===== config.mk =====
export PLATFORM = ihp-sg13g2
export DESIGN_NAME = wavetable_recorder
export DESIGN_NICKNAME = d
export VERILOG_FILES = /design/src/rtl/wavetable_recorder.sv
export SDC_FILE = /design/constraint.sdc
export NUM_CORES = 1
export LEC_CHECK = 0
export ABC_AREA = 1
export BUFFER_PORTS_ARGS = -buffer_cell sg13g2_buf_2
export CELL_PAD_IN_SITES_DETAIL_PLACEMENT = 1
export CELL_PAD_IN_SITES_GLOBAL_PLACEMENT = 2
export CORE_ASPECT_RATIO = 0.6
export CORE_MARGIN = 30
export CORE_UTILIZATION = 35
export DETAILED_ROUTE_END_ITERATION = 10
export PLACE_DENSITY_LB_ADDON = 0.1
export SYNTH_ARGS = -nofsm -noshare
export SYNTH_HDL_FRONTEND = slang
export SYNTH_SLANG_ARGS = --single-unit

===== constraint.sdc =====
create_clock -name CLK -period 2.1 [get_ports CLK]
set_input_delay 0.105 -clock CLK [delete_from_list [all_inputs] [get_ports CLK]]
set_output_delay 0.105 -clock CLK [all_outputs]
set_load 0.01 [all_outputs]

===== src/rtl/wavetable_recorder.sv =====
// wavetable_recorder: serial-to-parallel 32-bit wavetable capture for the Rec_WT path (optional WT_REC_MAJORITY_EN)
module wavetable_recorder #(
    parameter int DIV = 25000
) (
    input  logic        CLK,
    input  logic        RST,
    input  logic        Record,
    input  logic        BitIn,
    output logic [31:0] Rec_WT,
    output logic        Valid,
    output logic        Done,
    output logic        Busy,
    output logic [5:0]  BitIdx
);
    localparam int CW = $clog2(DIV);
    localparam logic [CW-1:0] L_LAST = CW'(DIV - 1);
    localparam logic [CW-1:0] L_SAMP = CW'(DIV / 2 - 1);
    typedef enum logic [1:0] {S_IDLE, S_CAPTURE, S_DONE} state_t;
    state_t       r_state;
    logic         r_rec_m, r_rec_s, r_rec_q, r_bit_m, r_bit_s;
    logic [1:0]   r_warm;
    logic         r_arm;
    logic [CW-1:0] r_cnt;
    logic [31:0]  r_sh, r_wt;
    logic [5:0]   r_idx;
    logic         r_valid, r_done, r_busy;
    logic         w_rise, w_shift, w_bit;
    // Synchronisers; a rise only counts once Record has been seen low after reset
    always_ff @(posedge CLK or posedge RST) begin
        if (RST) begin
            r_rec_m <= 1'b0;
            r_rec_s <= 1'b0;
            r_rec_q <= 1'b0;
            r_bit_m <= 1'b0;
            r_bit_s <= 1'b0;
            r_warm  <= 2'b00;
            r_arm   <= 1'b0;
        end else begin
            r_rec_m <= Record;
            r_rec_s <= r_rec_m;
            r_rec_q <= r_rec_s;
            r_bit_m <= BitIn;
            r_bit_s <= r_bit_m;
            r_warm  <= {r_warm[0], 1'b1};
            r_arm   <= r_arm | (r_warm[1] & ~r_rec_s);
        end
    end
    assign w_rise = r_rec_s & ~r_rec_q & r_arm;
`ifdef WT_REC_MAJORITY_EN
    localparam logic [CW-1:0] L_PRE  = CW'(DIV / 2 - 2);
    localparam logic [CW-1:0] L_POST = CW'(DIV / 2);
    logic r_m0, r_m1;
    // Hold the two early votes around the bit centre
    always_ff @(posedge CLK or posedge RST) begin
        if (RST) begin
            r_m0 <= 1'b0;
            r_m1 <= 1'b0;
        end else begin
            r_m0 <= (r_cnt == L_PRE) ? r_bit_s : r_m0;
            r_m1 <= (r_cnt == L_SAMP) ? r_bit_s : r_m1;
        end
    end
    assign w_shift = (r_cnt == L_POST);
    assign w_bit   = (r_m0 & r_m1) | (r_m0 & r_bit_s) | (r_m1 & r_bit_s);
`else
    assign w_shift = (r_cnt == L_SAMP);
    assign w_bit   = r_bit_s;
`endif
    // Capture FSM; abort beats shift and completion, Rec_WT only moves in DONE
    always_ff @(posedge CLK or posedge RST) begin
        if (RST) begin
            r_state <= S_IDLE;
            r_cnt   <= '0;
            r_sh    <= '0;
            r_idx   <= '0;
            r_wt    <= 32'hFF00FF00;
            r_valid <= 1'b0;
            r_done  <= 1'b0;
            r_busy  <= 1'b0;
        end else begin
            case (r_state)
                S_IDLE: begin
                    r_done <= 1'b0;
                    if (w_rise) begin
                        r_state <= S_CAPTURE;
                        r_cnt   <= '0;
                        r_sh    <= '0;
                        r_idx   <= '0;
                        r_busy  <= 1'b1;
                    end
                end
                S_CAPTURE: begin
                    if (!r_rec_s) begin
                        r_state <= S_IDLE;
                        r_cnt   <= '0;
                        r_sh    <= '0;
                        r_idx   <= '0;
                        r_busy  <= 1'b0;
                    end else begin
                        r_cnt <= (r_cnt == L_LAST) ? '0 : r_cnt + CW'(1);
                        if (w_shift) begin
                            r_sh  <= {r_sh[30:0], w_bit};
                            r_idx <= r_idx + 6'd1;
                        end
                        if (r_cnt == L_LAST && r_idx == 6'd32) begin
                            r_state <= S_DONE;
                            r_busy  <= 1'b0;
                            r_done  <= 1'b1;
                        end
                    end
                end
                S_DONE: begin
                    r_state <= S_IDLE;
                    r_wt    <= r_sh;
                    r_valid <= 1'b1;
                    r_done  <= 1'b0;
                    r_idx   <= '0;
                end
                default: begin
                    r_state <= S_IDLE;
                    r_busy  <= 1'b0;
                    r_done  <= 1'b0;
                end
            endcase
        end
    end
    assign Rec_WT = r_wt;
    assign Valid  = r_valid;
    assign Done   = r_done;
    assign Busy   = r_busy;
    assign BitIdx = r_idx;
endmodule


-- After elaboration in Yosys (flattened, before gate mapping)
Cells that the tools add are included.
- $add $sub $neg: 2
- multipliers: 0
- divide/modulo/power cells: 0
- order comparisons: 0
- equality and inequality tests: 10
- shifts and indexed selects: 0
- multiplexer cells: 23
- bitwise gates (word level): 7
- reductions and logical operators: 10
- operator list (cell ; count):
    $mux 32 ; 3
    $pmux 32 s2 ; 1
    $mux 15 ; 3
    $pmux 15 s2 ; 1
    $mux 6 ; 3
    $pmux 6 s3 ; 1
    $add 15x1->15 const B ; 1
    $eq 15x14->1 const B ; 1
    $eq 15x15->1 const B ; 1
    $reduce_and 3->1 ; 3
    $add 6x1->6 const B ; 1
    $eq 6x6->1 const B ; 1
    $mux 1 ; 6
    $mux 2 ; 3
    $ne 2x2->1 const B ; 3
    $ne 3x3->1 const B ; 2
    $reduce_and 2->1 ; 3
    $pmux 2 s2 ; 1
    $and 1x1->1 ; 3
    $not 1->1 ; 3
    $pmux 1 s3 ; 1
    $reduce_bool 3->1 ; 1
    $eq 2x1->1 const B ; 1
    $eq 2x2->1 const B ; 1
    4 further kinds ; 4
- register bits after elaboration: 98
- latch bits: 0
- bits in writable memories: 0
- memory bits (read-only): 0
- input port bits: 4
- output and inout port bits: 41
- word-level logic and storage cells: 67
- memories: 0

-- Depth between registers and ports, before layout
Gate-level depths: netlist of run 1.
- depth in word-level cells: 5
- gate-level depth with buffers: 11
- depth with buffers taken out: 11

-- Worst setup path before layout of run 1
No wires, ideal clock.
- kind: reg2reg
- from: reg r_rec_s
- to: reg r_cnt[10]
- setup time: 0.118 ns
- data arrival time: 0.928 ns
- data required time: 1.982 ns
- path slack: 1.054 ns
- cell stages (with the launch flop): 11
- path buffers: 1
- clock period less this slack: 1.046 ns
- cells stage by stage: dfrbpq_1 inv_2 nor3_1 nor2_1 nor2_2 buf_4 inv_2 nor4_2 nand2_2 nand2_1 nor2_1
- longest elaborated chain between the ends: 4
- elaborated cells between the ends (all ways): 6
- classes of those cells: 1 x eq/ne; 2 x mux; 2 x bitwise; 1 x reduce/logical
- RTL lines (item ; line ; text):
    start: declaration ; 20 ; logic r_rec_m, r_rec_s, r_rec_q, r_bit_m, r_bit_s;
    start signal: assignment ; 40 ; r_rec_s <= r_rec_m;
    $and 1x1->1 (2 in series) ; 48 ; assign w_rise = r_rec_s & ~r_rec_q & r_arm;
    $ne 2x2->1 (no source line) ; -- ;
    $reduce_and 2->1 (no source line) ; -- ;
    end signal: assignment ; 100 ; r_cnt <= (r_cnt == L_LAST) ? '0 : r_cnt + CW'(1);
    end: declaration ; 23 ; logic [CW-1:0] r_cnt;
Parallel ways exist; a longest one is shown, timed or not.
A chain may end at the register's enable or synchronous reset.

-- Worst setup path in the final report of run 1
- from: reg r_cnt[10]
- to: reg r_idx[2], in the netlist BitIdx[2]
- longest elaborated chain between the ends: 3
- RTL lines (item ; line ; text):
    $eq 15x14->1 ; 66 ; assign w_shift = (r_cnt == L_SAMP);
    $ne 3x3->1 (no source line) ; -- ;
    $reduce_and 3->1 (no source line) ; -- ;
    end signal: assignment ; 103 ; r_idx <= r_idx + 6'd1;
    end: declaration ; 25 ; logic [5:0] r_idx;
No other way between the ends.

==> results of run 1 <==
## placed cells by master (no fill, tap or decap), drive strengths merged, types with 7 or more instances in the layout
cell type,count
o21ai,78
nand3,11
nor3,8
buf,101
nand4,7
dfrbpq,98
nand2,103
nor2,14
a21oi,9
inv,94
nand2b,8
## path summary, 6_finish.rpt
kind / from / end / depth (start not counted)
setup / recovery: r_cnt[10] / BitIdx[2] / 8
hold / removal: RST / r_rec_m / 2
setup reg to reg: r_cnt[10] / BitIdx[2] / 8
hold reg to reg: r_bit_m / r_bit_s / 0
max in group asynchronous: RST / r_sh[24] / 5
min in group CLK: r_bit_m / r_bit_s / 0
## metrics by stage
stage	util	std cells	power [mW]	cell area, sq um	hold slack (ps)
global route	0.419	546	5.71	8980	170
floorplan	-	445	3.44	7550	137
detailed placement	0.379	513	3.78	8120	186
global placement	0.379	513	3.77	8120	184
CTS	0.419	546	5.54	8980	140
finish	0.419	546	5.46	8980	162
## kinds of logic (layout without fill, tap and decap cells)
logic type,Yosys count,after routing
and+or+nand+nor,160,160
other,1,1
AOI/OAI and AO/OA,90,90
DFF,98,98
buffers and inverters,96,197
## routing by layer
layer   vias up  share of wire  track usage
Metal1     1680              -            -
Metal2     1435           0.50        0.101
Metal3        6           0.50       0.0846
Metal4        0         0.0019            0
Metal5        -              0            0
## registers in the layout (all words and copies together), names as in the netlist
signal	count
BitIdx	6
Busy	1
Done	1
Rec_WT	32
Valid	1
r_arm	1
r_bit_m	1
r_bit_s	1
r_cnt	15
r_rec_m	1
r_rec_q	1
r_rec_s	1
r_sh	32
r_state	2
r_warm	2
## layout make-up
class / instances / area (sq um) / area share
tie: 1 / 7.26 / 0.000808
timing repair buffer: 86 / 744 / 0.0829
sequential: 98 / 4800 / 0.535
clock buffer: 17 / 749 / 0.0835
multi-input combinational: 250 / 2160 / 0.240
inverter: 80 / 445 / 0.0495
clock inverter: 14 / 76.2 / 0.00849
## cell usage after synthesis
cell / count
nand2_1: 100
nor3_2: 3
buf_4: 2
buf_1: 9
nor4_1: 1
nand2b_1: 8
nand3b_1: 5
nand2_2: 3
o21ai_1: 78
nor3_1: 5
a21o_1: 1
dfrbpq_1: 98
and3_1: 2
a22oi_1: 2
tiehi: 1
nand4_1: 7
nor4_2: 1
buf_2: 5
nand3_1: 11
a21oi_1: 9
nor2_1: 12
inv_2: 5
inv_1: 75
nor2_2: 2
## what timing repair did
action                                 CTS  global route
hold buffers                             2             0
endpoints found under the hold margin    2             0
setup buffers                            0             0
## report_power, final
part	switching (mW)	internal (mW)	total (mW)
sequential	0.0808	2.83	2.91
combinational	0.531	0.281	0.812
clock	0.572	1.16	1.73
total	1.18	4.27	5.46
## critical path, stage by stage (launching register included)
cell and delay (ps):
dfrbpq_1 210, nor2_1 100, nand3_1 90, nor3_1 180, nand3_1 230, nand3_1 130, buf_1 190, nand3b_1 120
nand2_1 50
==> flow_summary.yaml, run 1 <==
cells_and_area:
  area_growth_syn_to_layout_pct: 18.9
  fill_cells: 1469
  antenna-diode-count: 0
  fin_nets: 538
  layout-drive-gt1-share: 0.145
sta:
  max-slew-margin-rel: 0.835
  final_period_minus_worst_setup_slack_ps: 1420
  achievable-frequency_mhz: 703
  worst_pin_slew_ps: 413
  drv_slew: 0
  timing_hold_violations_final: 0
  fin_crit_sh: 0.677
  final.setup.tns_ps: 0
  grt_setup_unrepaired: "no"
  min_setup_slack_post_route_ps: 678
  max_fanout_violation_count: 1
  finClkSkew_ps: 2.44
  final-setup-viol-count: 0
floorplan:
  die_area_sq_mm: 0.0434
  boundaryPins: 45
  placement_rows: 30
  die_height_microns: 174
  initial_utilization: 0.352
  die_width_microns: 250
  core-area_sq_mm: 0.0214
  floorplan.tapcells: 0
worst_setup_path:
  kind_of_end_point_of_the_critical_path: "flip-flop"
  timing.critical_path.from_type: "flip-flop"
  worst-r2r-setup-slack_ps: 680
  timing.critical_path.required_ps: 2280
  path_max_fanout: 8
  timing.setup.critical_path_class: "reg2reg"
  timing.critical_path.arrival_ps: 1600
global_route:
  grt-ovfl-total: 0
  grt_first_pass_wirelength_microns: 23200
  grt_max_degree: 17
  first_global_vias: 3561
  grt_antenna_before_repair: 0
  groute.usage.overall: 0.0461
run_status:
  run_status: "complete, but fails checks"
  violations: "fanout limit"
yosys:
  synth_compound_area_frac: 0.109
  synth_mux_area_frac: 0
  ys_ff_latch: 98
  combinational_family_with_the_most_area_after_synthesis: "simple AND/OR/NAND/NOR gates"
  yosys.area.top_type: "dfrbpq_1"
  synth_top_area_frac: 0.636
  synth_fp_nets: 449
  synth_simple_gate_area_share: 0.176
  count_of_unique_library_cells_instantiated_by_yosys: 24
  synth_area_sq_mm: 0.00755
  synth_sequential_area_ratio: 0.636
  synth.yosys.warnings: 1
  synth_cells: 445
  yosys.area_share.xor_xnor: 0
  syn_area_per_cell_sq_um: 17.0
  netlist_top_cells_area: "dfrbpq_1 (64%), nand2_1 (9.6%), o21ai_1 (9.4%)"
job:
  drv_cap: 0
routing:
  route.detailed.drc: 0
  wl_metal3_microns: 7220
  drt-metal2-wl_microns: 7150
  routed-via-count: 3121
  routed_via_density: 5.72
  metal4_routed_length_microns: 27
  final_routed_wirelength_microns: 14400
  drt_first_iter_violations: 83
  detail_route.wl_per_cell_microns: 26.4
  drt_pre_antenna_iters: 4
  ant_nets: 0
pwr:
  power_per_cell_area_mw_per_mm2: 608
  vdd_drop_max_uv: 17900
  cellLeakagePower_nw: 783
clock_tree:
  gates_resized_cts_repair: 0
  clock_pin_slew_reported_for_the_worst_setup_and_hold_paths_after_clock_tree_synthesis_ps: 30
  cts_bufs_inserted: 17
  cts.sink_count: 98
  cts_htree_levels: 4
  worstSkewPairLatency_ps: 290
  cts_tree: "built"
  ctsRootBufferMaster: "buf_8"
  cts_buffer_depth: 2
min_path:
  path_category_of_the_worst_min_delay_check: "in2async"
placement:
  detailed_place_hpwl_microns: 11100
  dp_worst_setup_slack_ps: 683
  io_buffers: 44
  gp_congestion: 0.475
No activity file was read; power rests on OpenSTA's default activity.
==> run 2: changes to the inputs <==
--- a/config.mk
+++ b/config.mk
@@ -5,13 +5,13 @@
 export SDC_FILE = /design/constraint.sdc
 export NUM_CORES = 1
 export LEC_CHECK = 0
-export ABC_AREA = 1
+export ABC_AREA = 0
 export BUFFER_PORTS_ARGS = -buffer_cell sg13g2_buf_2
 export CELL_PAD_IN_SITES_DETAIL_PLACEMENT = 1
 export CELL_PAD_IN_SITES_GLOBAL_PLACEMENT = 2
 export CORE_ASPECT_RATIO = 0.6
 export CORE_MARGIN = 30
-export CORE_UTILIZATION = 35
+export CORE_UTILIZATION = 36
 export DETAILED_ROUTE_END_ITERATION = 10
 export PLACE_DENSITY_LB_ADDON = 0.1
 export SYNTH_ARGS = -nofsm -noshare
==> constraint.sdc (replaced) <==
create_clock -name CLK -period 1.2 [get_ports CLK]
set_input_delay 0.06 -clock CLK [delete_from_list [all_inputs] [get_ports CLK]]
set_output_delay 0.06 -clock CLK [all_outputs]
set_load 0.01 [all_outputs]
==> run 2 against run 1 <==
Critical path depth unchanged; fmax up 18%; hold slack worse by 110 ps; the run ends with fanout limit, setup timing unresolved; synthesized cell count down 0.67%; combinational power up 21%; die area down 0.51%; critical path type unchanged; first-iteration DRC count up 48%; design area up 11%; critical endpoint is now r_sh[5].
==> flow_summary.yaml, run 2 <==
worst_setup_path:
  kind_of_end_point_of_the_critical_path: "flip-flop"
  timing.critical_path.required_ps: 1370
  worst_path_cell_with_the_longest_stage_delay: "dfrbpq_2"
  slowest_delay_ps: 190
  timing.critical_path.from_type: "flip-flop"
  timing.setup.critical_path_class: "reg2reg"
  timing.critical_path.arrival_ps: 1380
  path_cells: "nor2b_2, nand4_1, buf_2, or2_1, a21oi_2, buf_8, buf_16, o21ai_1"
  path_max_fanout: 8
yosys:
  synth_sequential_area_ratio: 0.623
  count_of_unique_library_cells_instantiated_by_yosys: 32
  netlist_top_cells_area: "dfrbpq_1 (62%), o21ai_1 (10%), nand2_1 (7.5%)"
  syn_area_per_cell_sq_um: 17.4
  synth_top_area_frac: 0.623
  synth.yosys.warnings: 1
  most_used_flip_flop_cell_after_synthesis: "dfrbpq_1"
  synth_area_sq_mm: 0.00771
  synth_cells: 442
  ys_ff_latch: 98
  synth_fp_nets: 446
  yosys.area.top_type: "dfrbpq_1"
  synth_top_cells_by_count: "dfrbpq_1 (98), o21ai_1 (87), nand2_1 (80), inv_1 (61), nor2_1 (14)"
  yosys.cell_count.top_type: "dfrbpq_1"
routing:
  route.detailed.drc: 0
  final_routed_wirelength_microns: 15700
  detail_route.wl_per_cell_microns: 26.3
  routed_via_density: 5.64
  ant_nets: 0
  drt_first_iter_violations: 123
  routed-via-count: 3380
  drt_pre_antenna_iters: 4
sta:
  max_fanout_violation_count: 1
  achievable-frequency_mhz: 829
  hold-worst-slack_ps: 56.5
  max-slew-margin-rel: 0.895
  finClkSkew_ps: 6.25
  timing_hold_violations_final: 0
  fin_crit_sh: 1.01
  worst_pin_slew_ps: 264
  drv_slew: 0
  min_setup_slack_post_route_ps: -6.62
  final.setup.tns_ps: -9.76
  final-setup-viol-count: 2
  final_period_minus_worst_setup_slack_ps: 1210
  grt_setup_unrepaired: "yes"
clock_tree:
  cts_bufs_inserted: 17
  cts_htree_levels: 4
  cts_tree: "built"
  cts.sink_count: 98
  cts_buffer_depth: 2
  worstSkewPairLatency_ps: 290
  ctsRootBufferMaster: "buf_8"
  clock_pin_slew_reported_for_the_worst_setup_and_hold_paths_after_clock_tree_synthesis_ps: 30
global_route:
  grt_first_pass_wirelength_microns: 25300
  grt-ovfl-total: 0
  grt_antenna_before_repair: 0
  first_global_vias: 3775
  grt_max_degree: 17
  groute.usage.overall: 0.0497
floorplan:
  boundaryPins: 45
  die_width_microns: 249
  core-area_sq_mm: 0.0207
  initial_utilization: 0.373
  die_area_sq_mm: 0.0431
  floorplan.tapcells: 0
  placement_rows: 29
  die_height_microns: 173
run_status:
  run_status: "complete, but fails checks"
  violations: "fanout limit, setup timing"
min_path:
  path_category_of_the_worst_min_delay_check: "in2async"
cells_and_area:
  final_core_util: 0.481
  mostFrequentLayoutCells: "dfrbpq_1 (89), o21ai_1 (87), inv_1 (74), nand2_1 (74), buf_1 (66)"
  area_growth_syn_to_layout_pct: 29.0
  fin_nets: 591
  stdcell_count: 599
  mostFrequentLayoutCell: "dfrbpq_1"
  area_of_all_placed_cells_without_fillers_sq_mm: 0.00994
  layout-drive-gt1-share: 0.210
  antenna-diode-count: 0
placement:
  gp_congestion: 0.486
  detailed_place_hpwl_microns: 12200
  place_area_sq_mm: 0.00870
  dp_worst_setup_slack_ps: -62.4
  place_inst: 550
  io_buffers: 44
pwr:
  vdd_drop_max_uv: 45900
  total_power_after_layout_mw: 8.58
  cellLeakagePower_nw: 686
  power_per_cell_area_mw_per_mm2: 864
job:
  drv_cap: 0
[run 2: cells by family (layout without fill, tap and decap cells)]
group	after synthesis	after routing	share of synthesized area
AO/OA/AOI/OAI	111	111	0.138
XOR/XNOR	2	2	0.00377
buffers and inverters	81	238	0.0699
flip-flops	98	98	0.623
multiplexers	1	1	0.00235
other	1	1	0.000942
AND/OR/NAND/NOR	148	148	0.162
[run 2: layout make-up]
type / instances / area [sq um]
fillers: 1365 / 10700
flip-flops and latches: 98 / 4820
multi-input cells: 262 / 2420
repair buffers: 146 / 1540
clock buffers: 17 / 749
inverters: 61 / 334
clock inverters: 14 / 76.2
tie cells: 1 / 7.26
[run 2: what timing repair did]
item,4_1_cts,5_1_grt
setup buffers,4,13
setup endpoints to repair,35,49
pin swaps,4,21
hold buffers,2,0
resized for setup,4,40
gates cloned,0,0
hold endpoints to repair,2,0
[run 2: path summary, 6_finish.rpt]
path / start / to / slack [ps] / cells after the start
max: r_cnt[13] / r_sh[5] / -7 / 8
min: RST / BitIdx[5] / 60 / 2
max reg2reg: r_cnt[13] / r_sh[5] / -7 / 8
min reg2reg: r_rec_m / r_rec_s / 200 / 0
max in group asynchronous: RST / r_sh[31] / 700 / 4
min in group CLK: r_rec_m / r_rec_s / 200 / 0
[run 2: critical path, delay by kind of cell (launching register included)]
kind / cells / cell delay [ps]
buffers and inverters: 3 / 330
and+or+nand+nor: 3 / 400
DFF: 1 / 190
AOI/OAI and AO/OA: 2 / 160
[run 2: where the power goes]
group | internal (mW) | total [mW] | switching (mW)
combinational | 0.489 | 0.979 | 0.490
sequential | 4.52 | 4.56 | 0.0417
clock | 2.03 | 3.04 | 1.01
[run 2: per-layer routing]
metal / up-vias / GRT usage / share of wire / wire length [microns]
Metal1: 1820 / - / - / -
Metal2: 1550 / 0.108 / 0.49 / 7790
Metal3: 10 / 0.0920 / 0.50 / 7910
Metal4: 0 / 0 / 0.0022 / 35
Metal5: - / 0 / 0 / 0
==> run 3: changes to the inputs <==
--- a/config.mk
+++ b/config.mk
@@ -13,7 +13,7 @@
 export CORE_MARGIN = 30
 export CORE_UTILIZATION = 36
 export DETAILED_ROUTE_END_ITERATION = 10
-export PLACE_DENSITY_LB_ADDON = 0.1
+export PLACE_DENSITY = 0.8
 export SYNTH_ARGS = -nofsm -noshare
 export SYNTH_HDL_FRONTEND = slang
 export SYNTH_SLANG_ARGS = --single-unit
==> run 3 against run 2 <==
The run still ends with fanout limit, setup timing unresolved; register-to-register slack worse by 80 ps; power hardly changed; via count is 2.2% higher; non-clock buffer count is 7 higher; fmax is 6.2% lower; first-iteration DRC count is 22% lower; critical path depth is 1 lower; design area is 2.9% higher; count of clock-buffer cells in the layout stayed put; die area stayed put; critical endpoint is now BitIdx[3]; largest cell class unchanged; highest routed layer unchanged.
==> flow_summary.yaml, run 3 (synthesis results as in run 2) <==
sta:
  max-slew-margin-rel: 0.903
  final_period_minus_worst_setup_slack_ps: 1290
  drv_slew: 0
  fin_crit_sh: 1.07
  grt_setup_unrepaired: "yes"
  achievable-frequency_mhz: 778
  max_fanout_violation_count: 1
  finClkSkew_ps: 9.98
  worst_pin_slew_ps: 244
  timing_hold_violations_final: 0
  min_setup_slack_post_route_ps: -85.8
  final-setup-viol-count: 35
routing:
  metal4_routed_length_microns: 132
  detail_route.wl_per_cell_microns: 27.3
  route.detailed.drc: 0
  ant_nets: 0
  drt-metal2-wl_microns: 8830
  routed_via_density: 5.70
  routed-via-count: 3453
  wl_metal3_microns: 7570
  drt_first_iter_violations: 96
  final_routed_wirelength_microns: 16500
  drt_pre_antenna_iters: 4
global_route:
  grt_max_degree: 17
  grt_antenna_before_repair: 0
  grt-ovfl-total: 0
  grt_first_pass_wirelength_microns: 24900
  groute.usage.overall: 0.0495
  first_global_vias: 3773
clock_tree:
  ctsRootBufferMaster: "buf_8"
  cts_buffer_depth: 2
  cts_htree_levels: 4
  cts_bufs_inserted: 17
  clock_pin_slew_reported_for_the_worst_setup_and_hold_paths_after_clock_tree_synthesis_ps: 30
  cts.sink_count: 98
  worstSkewPairLatency_ps: 300
  cts_tree: "built"
cells_and_area:
  antenna-diode-count: 0
  mostFrequentLayoutCells: "o21ai_1 (87), dfrbpq_1 (84), inv_1 (74)"
  area_growth_syn_to_layout_pct: 32.7
  seq_area_sq_mm: 0.00483
  fill_cells: 1360
  mostFrequentLayoutCell: "o21ai_1"
  layout-drive-gt1-share: 0.264
  fin_nets: 598
  multi_input_comb_area_sq_mm: 0.00250
  stdcell_count: 606
worst_setup_path:
  timing.critical_path.from_type: "flip-flop"
  kind_of_end_point_of_the_critical_path: "flip-flop"
  path_max_fanout: 6
  timing.critical_path.required_ps: 1380
  timing.critical_path.arrival_ps: 1470
  timing.setup.critical_path_class: "reg2reg"
floorplan:
  die_height_microns: 173
  die_area_sq_mm: 0.0431
  die_width_microns: 249
  floorplan.tapcells: 0
  core-area_sq_mm: 0.0207
  placement_rows: 29
  initial_utilization: 0.373
  boundaryPins: 45
min_path:
  path_category_of_the_worst_min_delay_check: "in2async"
run_status:
  violations: "fanout limit, setup timing"
  run_status: "complete, but fails checks"
pwr:
  vdd_drop_max_uv: 11600
  total_power_after_layout_mw: 8.58
  power_per_cell_area_mw_per_mm2: 839
  cellLeakagePower_nw: 671
placement:
  gp_congestion: 0.487
  io_buffers: 44
  dp_worst_setup_slack_ps: -87.8
  detailed_place_hpwl_microns: 12200
  place_inst: 544
job:
  drv_cap: 0
run 3: worst max-delay path: stages, from the launching register on:
cell and delay [ps]:
dfrbpq_2 200, nor2b_2 130, nand4_1 180, buf_2 130
or2_1 130, o21ai_1 130, buf_2 160, a21o_1 110
run 3: path summary, 6_finish.rpt:
check                                from    endpoint  slack, ps  cells past startpoint
worst min register to register  r_warm[0]   r_warm[1]        190                      0
min in group CLK                r_warm[0]   r_warm[1]        190                      0
worst max-delay path            r_cnt[13]   BitIdx[3]        -90                      7
max in group asynchronous             RST  Rec_WT[11]        730                      4
worst max register to register  r_cnt[13]   BitIdx[3]        -90                      7
worst min-delay path                  RST    r_cnt[4]        150                      3
run 3: layout make-up:
class | instances | share of cell area
clock inverters | 14 | 0.00745
tie cells | 1 | 0.000710
flip-flops and latches | 98 | 0.472
clock buffers | 17 | 0.0733
multi-input cells | 262 | 0.244
inverters | 61 | 0.0326
repair buffers | 153 | 0.170
run 3: metal layers:
metal / up-vias / track usage / part of all wire
Metal1: 1841 / - / -
Metal2: 1588 / 0.113 / 0.53
Metal3: 24 / 0.0868 / 0.46
Metal4: 0 / 0 / 0.0080
Metal5: - / 0 / 0
run 3: timing repair:
item | in CTS | in global routing
endpoints found under the hold margin | 2 | 0
pin swaps | 8 | 20
setup buffers | 12 | 19
gates cloned | 0 | 0
endpoints found under the setup margin | 39 | 52
resized for setup | 14 | 73
hold buffers | 2 | 0
run 3: power breakdown:
group	total [mW]	switching, mW	internal (mW)
Sequential	4.58	0.0517	4.52
Clock	3.03	0.998	2.03
Combinational	0.974	0.506	0.468
run 3: through the flow:
step	setup TNS [ps]	hold WS [ps]	instance area [sq um]	util
5_1_grt	-4920	156	10200	0.495
6_report	-1590	149	10200	0.495
3_5_place_dp	-1500	153	8630	0.417
3_3_place_gp	-175	154	8630	0.417
2_1_floorplan	0	92.2	7710	-
4_1_cts	0	139	9620	0.465
